<file path="src/rtl/pipe_drawer_if.sv">
// Handshake between game-state logic (master) and the lower-pipe outline drawer (slave).
interface pipe_drawer_if;
    logic        enable;
    logic [10:0] pipe_x;
    logic [10:0] pipe_y;
    logic [10:0] x;
    logic [10:0] y;
    logic        plot;
    logic        done;

    modport master (output enable, pipe_x, pipe_y, input x, y, plot, done);
    modport slave  (input enable, pipe_x, pipe_y, output x, y, plot, done);
endinterface

</file>
<file path="src/rtl/pipe_drawer.sv">
// Traces the beveled outline of the lower pipe, one registered pixel per clock.
// Define PIPE_DRAWER_CLIP_EN to suppress plot for off-screen pixels.
module pipe_drawer #(
    parameter int PIPE_W   = 60,
    parameter int BEVEL    = 10,
    parameter int GAP      = 100,
    parameter int SCREEN_W = 640,
    parameter int SCREEN_H = 480
) (
    input logic          clk,
    input logic          reset,
    pipe_drawer_if.slave bus
);

    typedef logic signed [11:0] coord_t;
    typedef enum logic [2:0] {
        StIdle, StLine1, StLine2, StLine3, StLine4, StLine5, StLine6, StLine7
    } state_e;

    localparam coord_t PipeW   = coord_t'(PIPE_W);
    localparam coord_t Bevel   = coord_t'(BEVEL);
    localparam coord_t Gap     = coord_t'(GAP);
    localparam coord_t ScreenH = coord_t'(SCREEN_H);
`ifdef PIPE_DRAWER_CLIP_EN
    localparam coord_t ScreenW = coord_t'(SCREEN_W);
`endif

    function automatic coord_t seg_len(input state_e s, input coord_t c);
        coord_t len;
        len = 12'sd0;
        case (s)
            StLine1: len = ScreenH - 12'sd1 - c;
            StLine2, StLine3, StLine5, StLine6: len = Bevel;
            StLine4: len = PipeW + Bevel + Bevel;
            StLine7: len = ScreenH - c;
            default: len = 12'sd0;
        endcase
        return len;
    endfunction

    // First segment at or after index 'from' with a positive length; empty ones cost no cycle.
    function automatic state_e next_seg(input int from, input coord_t c);
        state_e r;
        r = StIdle;
        for (int i = 7; i >= 1; i--) begin
            if (i >= from && seg_len(state_e'(3'(i)), c) > 12'sd0) r = state_e'(3'(i));
        end
        return r;
    endfunction

    state_e      state_q, state_d;
    logic [11:0] cnt_q, cnt_d;
    logic [10:0] px_q, px_d;
    logic [10:0] py_q, py_d;
    logic [10:0] x_q, x_d;
    logic [10:0] y_q, y_d;
    logic        plot_q, plot_d;
    logic        done_q, done_d;

    coord_t c_q, c_start;
    coord_t l_n, r_n, t_n, c_n, cnt_n, xs, ys, len_n;

    assign c_q     = $signed({1'b0, py_q}) + Gap + Bevel;
    assign c_start = $signed({1'b0, bus.pipe_y}) + Gap + Bevel;

    always_ff @(posedge clk) begin
        if (reset) begin
            state_q <= StIdle;
            cnt_q   <= '0;
            px_q    <= '0;
            py_q    <= '0;
            x_q     <= '0;
            y_q     <= '0;
            plot_q  <= 1'b0;
            done_q  <= 1'b0;
        end else begin
            state_q <= state_d;
            cnt_q   <= cnt_d;
            px_q    <= px_d;
            py_q    <= py_d;
            x_q     <= x_d;
            y_q     <= y_d;
            plot_q  <= plot_d;
            done_q  <= done_d;
        end
    end

    always_comb begin
        state_d = state_q;
        cnt_d   = cnt_q + 12'd1;
        px_d    = px_q;
        py_d    = py_q;
        if (state_q == StIdle) begin
            cnt_d = '0;
            if (bus.enable) begin
                px_d    = bus.pipe_x;
                py_d    = bus.pipe_y;
                state_d = next_seg(1, c_start);
            end
        end else if (cnt_q == $unsigned(seg_len(state_q, c_q) - 12'sd1)) begin
            state_d = next_seg(int'(state_q) + 1, c_q);
            cnt_d   = '0;
        end
    end

    // Outputs are derived from next-state values so they land in the same cycle as the state.
    always_comb begin
        l_n   = $signed({1'b0, px_d}) - PipeW;
        r_n   = $signed({1'b0, px_d}) + Bevel;
        t_n   = $signed({1'b0, py_d}) + Gap;
        c_n   = t_n + Bevel;
        cnt_n = $signed(cnt_d);
        xs    = 12'sd0;
        ys    = 12'sd0;
        case (state_d)
            StLine1: begin xs = l_n;         ys = ScreenH - 12'sd1 - cnt_n; end
            StLine2: begin xs = l_n - cnt_n; ys = c_n;                      end
            StLine3: begin xs = l_n - Bevel; ys = c_n - cnt_n;              end
            StLine4: begin xs = l_n - Bevel + cnt_n; ys = t_n;              end
            StLine5: begin xs = r_n;         ys = t_n + cnt_n;              end
            StLine6: begin xs = r_n - cnt_n; ys = c_n;                      end
            StLine7: begin xs = r_n - Bevel; ys = c_n + cnt_n;              end
            default: begin xs = 12'sd0;      ys = 12'sd0;                   end
        endcase
        len_n  = seg_len(state_d, c_n);
        x_d    = xs[10:0];
        y_d    = ys[10:0];
`ifdef PIPE_DRAWER_CLIP_EN
        plot_d = (state_d != StIdle) && (xs >= 12'sd0) && (xs < ScreenW)
                 && (ys >= 12'sd0) && (ys < ScreenH);
`else
        plot_d = (state_d != StIdle);
`endif
        done_d = (state_d != StIdle) && (cnt_d == $unsigned(len_n - 12'sd1))
                 && (next_seg(int'(state_d) + 1, c_n) == StIdle);
    end

    assign bus.x    = x_q;
    assign bus.y    = y_q;
    assign bus.plot = plot_q;
    assign bus.done = done_q;

endmodule

</file>
<file path="src/flat_wrapper.sv">
// flat-port wrapper written by rule: the top's interface ports become plain ports
module pipe_drawer_flat 
#(
    parameter int PIPE_W   = 60,
    parameter int BEVEL    = 10,
    parameter int GAP      = 100,
    parameter int SCREEN_W = 640,
    parameter int SCREEN_H = 480
)
  (clk, reset, bus_enable, bus_pipe_x, bus_pipe_y, bus_x, bus_y, bus_plot, bus_done);
  pipe_drawer_if bus_i ();
  input logic clk;
  input logic reset;
  input wire logic [$bits(bus_i.enable)-1:0] bus_enable;
  input wire logic [$bits(bus_i.pipe_x)-1:0] bus_pipe_x;
  input wire logic [$bits(bus_i.pipe_y)-1:0] bus_pipe_y;
  output wire logic [$bits(bus_i.x)-1:0] bus_x;
  output wire logic [$bits(bus_i.y)-1:0] bus_y;
  output wire logic [$bits(bus_i.plot)-1:0] bus_plot;
  output wire logic [$bits(bus_i.done)-1:0] bus_done;
  assign bus_i.enable = bus_enable;
  assign bus_i.pipe_x = bus_pipe_x;
  assign bus_i.pipe_y = bus_pipe_y;
  assign bus_x = bus_i.x;
  assign bus_y = bus_i.y;
  assign bus_plot = bus_i.plot;
  assign bus_done = bus_i.done;
  pipe_drawer #(.PIPE_W(PIPE_W), .BEVEL(BEVEL), .GAP(GAP), .SCREEN_W(SCREEN_W), .SCREEN_H(SCREEN_H)) u_core (.clk(clk), .reset(reset), .bus(bus_i));
endmodule
</file>
<file path="config.mk">
export PLATFORM = ihp-sg13g2
export DESIGN_NAME = pipe_drawer_flat
export DESIGN_NICKNAME = d
export VERILOG_FILES = /design/src/rtl/pipe_drawer_if.sv /design/src/rtl/pipe_drawer.sv /design/src/flat_wrapper.sv
export SDC_FILE = /design/constraint.sdc
export NUM_CORES = 1
export LEC_CHECK = 0
export ABC_CLOCK_PERIOD_IN_PS = 3400
export BUFFER_PORTS_ARGS = -buffer_cell sg13g2_buf_2
export CORE_ASPECT_RATIO = 1.2
export CORE_MARGIN = 20
export CORE_UTILIZATION = 45
export CTS_CLUSTER_DIAMETER = 120
export DETAILED_ROUTE_END_ITERATION = 7
export PLACE_DENSITY = 0.68
export SETUP_SLACK_MARGIN = 0.2
export SLEW_MARGIN = 30
export SYNTH_ARGS = -nofsm -noshare
export SYNTH_HDL_FRONTEND = slang
export SYNTH_SLANG_ARGS = --single-unit
export TNS_END_PERCENT = 30
</file>
<file path="constraint.sdc">
create_clock -name clk -period 3.4 [get_ports clk]
set_clock_uncertainty 0.15 [all_clocks]
set_input_delay 0 -clock clk [delete_from_list [all_inputs] [get_ports clk]]
set_output_delay 0 -clock clk [all_outputs]
set_load 0.1 [all_outputs]
</file>
### Word level (Yosys, flattened, before mapping)

Cells that the tools add are included.
Widths: inputs -> output; s select.

* flip-flop bits (word level): 61
* bits of input ports: 25
* output and inout port bits: 24

* add/subtract/negate cells: 27
* $lt $le $gt $ge: 19
* equality and inequality tests: 16
* muxes and demuxes: 29
* reduce and logical (&&, ||, !) cells: 12

Operators by type and width (number)
* $ge 4x32->1 const A: 8
* $ge 3x32->1 const A: 4
* $pmux 12 s4: 2
* $pmux 11 s7: 1
* $pmux 11 s6: 1
* $ge 2x32->1 const A: 2
* $gt 12x1->1 const B: 5
* $sub 10x12->12 const A: 5
* $mux 3: 17
* $mux 11: 4
* $add 11x7->12 const B: 3
* $add 12x5->12 const B: 3
* $mux 12: 3
* $add 11x11->11: 3
* $sub 11x11->11: 3
* $eq 12x12->1: 2
* $eq 3x3->1 const B: 8
* $sub 12x2->12 const B: 2
* $sub 11x5->11 const B: 2
* $add 12x1->12 const B: 1
* $eq 3x2->1 const B: 4
* $add 11x4->11 const B: 1
* $sub 10x11->11 const A: 1
* $sub 11x6->11 const B: 1
* 8 further kinds: 17

### Depth between registers and ports, before layout

* depth after elaboration: 26
* depth in mapped cells: 28
* mapped depth without buffers: 20

### Worst setup path after synthesis

No wires, ideal clock.

* kind: register to register
* start point: register u_core.py_q[1]
* end point: register u_core.done_q (netlist: u_core.bus.done)
* library setup time: 0.118 ns
* arrival time: 3.460 ns
* data required time: 3.132 ns
* slack: -0.328 ns
* stages on the path, launching flop included: 27
* period minus slack after synthesis: 3.728 ns
* cells stage by stage: dfrbpq_1 -> buf_16 -> nor3_2 -> nor3_2 -> nand3b_1 -> a221oi_1 -> and4_1 -> buf_8 -> nand4_1 -> mux2_2 -> nor4_2 -> a22oi_1 -> buf_4 -> a221oi_1 -> buf_4 -> and2_1 -> buf_8 -> a22oi_1 -> or3_1 -> buf_4 -> nor3_2 -> nand3b_1 -> or2_1 -> nor2_2 -> mux2_1 -> mux2_1 -> and4_1

* longest elaborated chain between the ends: 26

RTL lines
* from (decl): RTL line pipe_drawer.sv:54 `logic [10:0] py_q, py_d;`
* from (signal assigned): RTL line pipe_drawer.sv:80 `py_q <= py_d;`
* $add 11x7->12: RTL line pipe_drawer.sv:63 `assign c_q = $signed({1'b0, py_q}) + Gap + Bevel;`
* $add 12x5->12: RTL line pipe_drawer.sv:63
* $sub 10x12->12: RTL line pipe_drawer.sv:35 `StLine7: len = ScreenH - c;`
* $gt 12x1->1: RTL line pipe_drawer.sv:46 `if (i >= from && seg_len(state_e'(3'(i)), c) > 12'sd0) r = state_e'(3'(i));`
* $logic_and 1x1->1: RTL line pipe_drawer.sv:46
* $mux 3 (7 in a row): RTL line pipe_drawer.sv:46
* $mux 3: RTL line pipe_drawer.sv:100 `end else if (cnt_q == $unsigned(seg_len(state_q, c_q) - 12'sd1)) begin`
* $mux 3: RTL line pipe_drawer.sv:93 `if (state_q == StIdle) begin`
* $add 3x1->4: RTL line pipe_drawer.sv:135 `&& (next_seg(int'(state_d) + 1, c_n) == StIdle);`
* $ge 4x32->1: RTL line pipe_drawer.sv:46
* $logic_and 1x1->1: RTL line pipe_drawer.sv:46
* $mux 3 (7 in a row): RTL line pipe_drawer.sv:46
* $logic_not 3->1: RTL line pipe_drawer.sv:135
* $logic_and 1x1->1 *: RTL line pipe_drawer.sv:135
* to (signal assigned): RTL line pipe_drawer.sv:84 `done_q <= done_d;`
* to (decl): RTL line pipe_drawer.sv:58 `logic done_q, done_d;`

Every way passes the cells marked *; elsewhere a longest branch is shown, timed or not. The select of a mux whose other input is x is not followed.
A chain may end at the register's enable or synchronous reset.

### Final worst setup path

* start point: register u_core.py_q[2]
* end point: register u_core.y_q[9] (netlist: u_core.bus.y[9])

* longest elaborated chain between the ends: 17

RTL lines
* branches (longest 16 deep; another with $add 11x7->12)
* $pmux 11 s6 *: RTL line pipe_drawer.sv:115 `case (state_d)`
* to (signal assigned): RTL line pipe_drawer.sv:82 `y_q <= y_d;`
* to (decl): RTL line pipe_drawer.sv:56 `logic [10:0] y_q, y_d;`

Mark *: on every way between the ends. The select of a mux whose other input is x is not followed.

==> results.cfg <==
[final_layout]
drive_gt1_frac = 0.121
num_antenna_cells = 0
syn2layout_area_growth_pct = 36.6
finalNetCount = 1948
fillCellCount = 1896
postLayoutCellArea_um2 = 21700

[routing]
wl_metal2_mm = 23.7
vias = 12000
viasPerCell = 6.22
routed_wirelength_mm = 48.5
first_iter_violations = 1008
postRouteAntennaNets = 0
wl_per_cell_um = 25.1
wl_metal3_mm = 19.1
wl_metal4_mm = 5.44
drt_pre_antenna_iters = 5
top_layer = Metal5
drc = 0

[clock_network]
cts_tree = done
root_buffer = buf_8
clock_path_buffers = 2
htree_levels = 4
cts_sinks = 61
insertion_delay_ns = 0.31
cts-buffers-inserted = 17
cts.clk_slew.worst_paths_ns = 0.03

[worst_setup_path]
worstSetupEndpointType = flip-flop
cp_max_fo = 7
path_class = reg2reg
cpPeakStageDelay_ns = 0.26
startpoint_type = flip-flop
slowest_stage = a221oi_1
worstPathRequired_ns = 3.44
cp_common_cell = a221oi_1
arrival_ns = 4.06

[place]
port_buffers = 48
pre_cts_ws_ns = -0.448
gp_congestion = 0.538
placed_area_um2 = 19300
hpwl_mm = 37.7

[sta]
timing.final.crit_share = 1.18
worstMarginPinSlew_ns = 0.370
drv_fanout = 1
hold_viol_final = 0
finalSetupViolCount = 19
min_period_ns = 4.02
rsz0062_at_grt = true
clock.fmax_mhz = 249
slew_headroom = 0.852
slew_violations = 0
setup_slack_ns = -0.620

[power_and_ir_drop]
vdd_drop_max_mv = 6.26
power.density_nw_per_um2 = 159
p_leak_nw = 912

[yosys]
synth_top_cells_by_count = 145 x nor2_1, 133 x nand2_1, 124 x xnor2_1
synth_top_area_frac = 0.188
synthCells = 1335
ys_seq_elements = 61
ys.warnings.count = 1
yosys.cell_count.top_type = nor2_1
synth-main-ff-cell = dfrbpq_1
yosys.area.top_type = dfrbpq_1
syn_area_per_cell_um2 = 11.9
yosysSeqAreaShare = 0.188
syn_area_um2 = 15900
synth_cell_type_count = 38
synth_area_leaders = dfrbpq_1 19%, xnor2_1 11%, nor2_1 6.6%

[outcome]
status = finished, violations left
violations = max-fanout violations, negative setup slack

[floorplan]
initial_utilization = 0.463
rows = 53
core-area_um2 = 34300
io_pins = 49
die_height_um = 246
taps = 0
die_width_um = 212
dieArea_um2 = 52100

[min_path]
hp-class = in2reg

[global_routing]
grt_pass1_wl_mm = 73.1
grt_overflow = 0
antenna_found_initial = 0
grt_util_all_layers = 0.120
grt_pass1_vias = 11100
grt_max_degree = 17

[flow_run]
maxCapViolCount = 0
-- worst max-delay path: cells and delay by family (launching register included) --
family          cells  cell delay (ns)
compound gates     12             1.63
xor+xnor            2             0.20
buf+inv             8             0.84
flops               1             0.21
simple gates        6             0.86
-- metrics by stage --
step | power (W) | TNS (ns) | utilization | hold WS (ns) | instances
2_1_floorplan | 0.00191 | -0.846 | - | -0.0856 | 1395
3_3_place_gp | 0.00225 | -4.03 | 0.562 | 0.0505 | 1790
3_5_place_dp | 0.00227 | -5.27 | 0.562 | 0.0509 | 1790
4_1_cts | 0.00340 | -4.09 | 0.617 | 0.00217 | 1897
5_1_grt | 0.00360 | -12.58 | 0.633 | 0.0269 | 1936
6_report | 0.00345 | -8.66 | 0.633 | 0.0236 | 1936
-- cell type report --
type,count,area [um^2],area share
Multi-Input combinational cell,1109,11800,0.544
Timing Repair Buffer,640,5440,0.250
Sequential cell,61,3000,0.138
Clock buffer,29,836,0.0385
Tie cell,61,443,0.0204
Inverter,33,180,0.00826
Clock inverter,3,16.3,0.000751
-- metal layers --
metal   vias to the layer above  global-route usage
Metal3                      774               0.172
Metal2                     5410               0.319
Metal1                     5831                   -
Metal5                        -           0.0000667
Metal4                       25             0.00757
-- cells in the final DEF (no fill, tap or decap), drive strengths merged, types with 38 or more instances in the layout --
cell type / n
a21o: 39
a21oi: 99
a221oi: 53
a22oi: 38
and2: 47
buf: 649
dfrbpq: 61
nand2: 135
nand3: 74
nor2: 148
o21ai: 110
tiehi: 61
xnor2: 124
-- state kept, by name (all words and copies together), names as in the netlist --
register and cells:
u_core.bus.y 11, u_core.bus.x 11, u_core.bus.plot 1, u_core.py_q 11, u_core.cnt_q 12, u_core.bus.done 1
u_core.state_q 3, u_core.px_q 11
-- power breakdown --
group	internal [W]	switching (W)	total (W)
Sequential	0.00105	0.0000183	0.00107
Clock	0.000747	0.000311	0.00106
Combinational	0.000523	0.000797	0.00132
Total	0.00232	0.00113	0.00345
-- cell families after synthesis --
logic type	synth area share
other	0.000456
AOI/OAI and AO/OA	0.225
muxes	0.0366
DFF	0.188
buffers and inverters	0.0886
xor gates and xnor gates	0.138
and+or+nand+nor	0.324
-- final timing paths --
path	from	end	slack, ns	depth (start not counted)
worst max register to register	u_core.py_q[2]	u_core.bus.y[9]	-0.62	28
worst min register to register	u_core.px_q[9]	u_core.px_q[9]	0.30	3
worst max-delay path	u_core.py_q[2]	u_core.bus.y[9]	-0.62	28
worst min-delay path	bus_pipe_y[2]	u_core.py_q[2]	0.02	4
-- repair_timing --
action | in CTS | in global routing
hold buffers | 20 | 0
endpoints found under the setup margin | 22 | 24
hold endpoints to repair | 33 | 0
setup buffers | 55 | 39
pin swaps | 79 | 50
resized for setup | 64 | 49
Power figures use the tool's default switching activity.
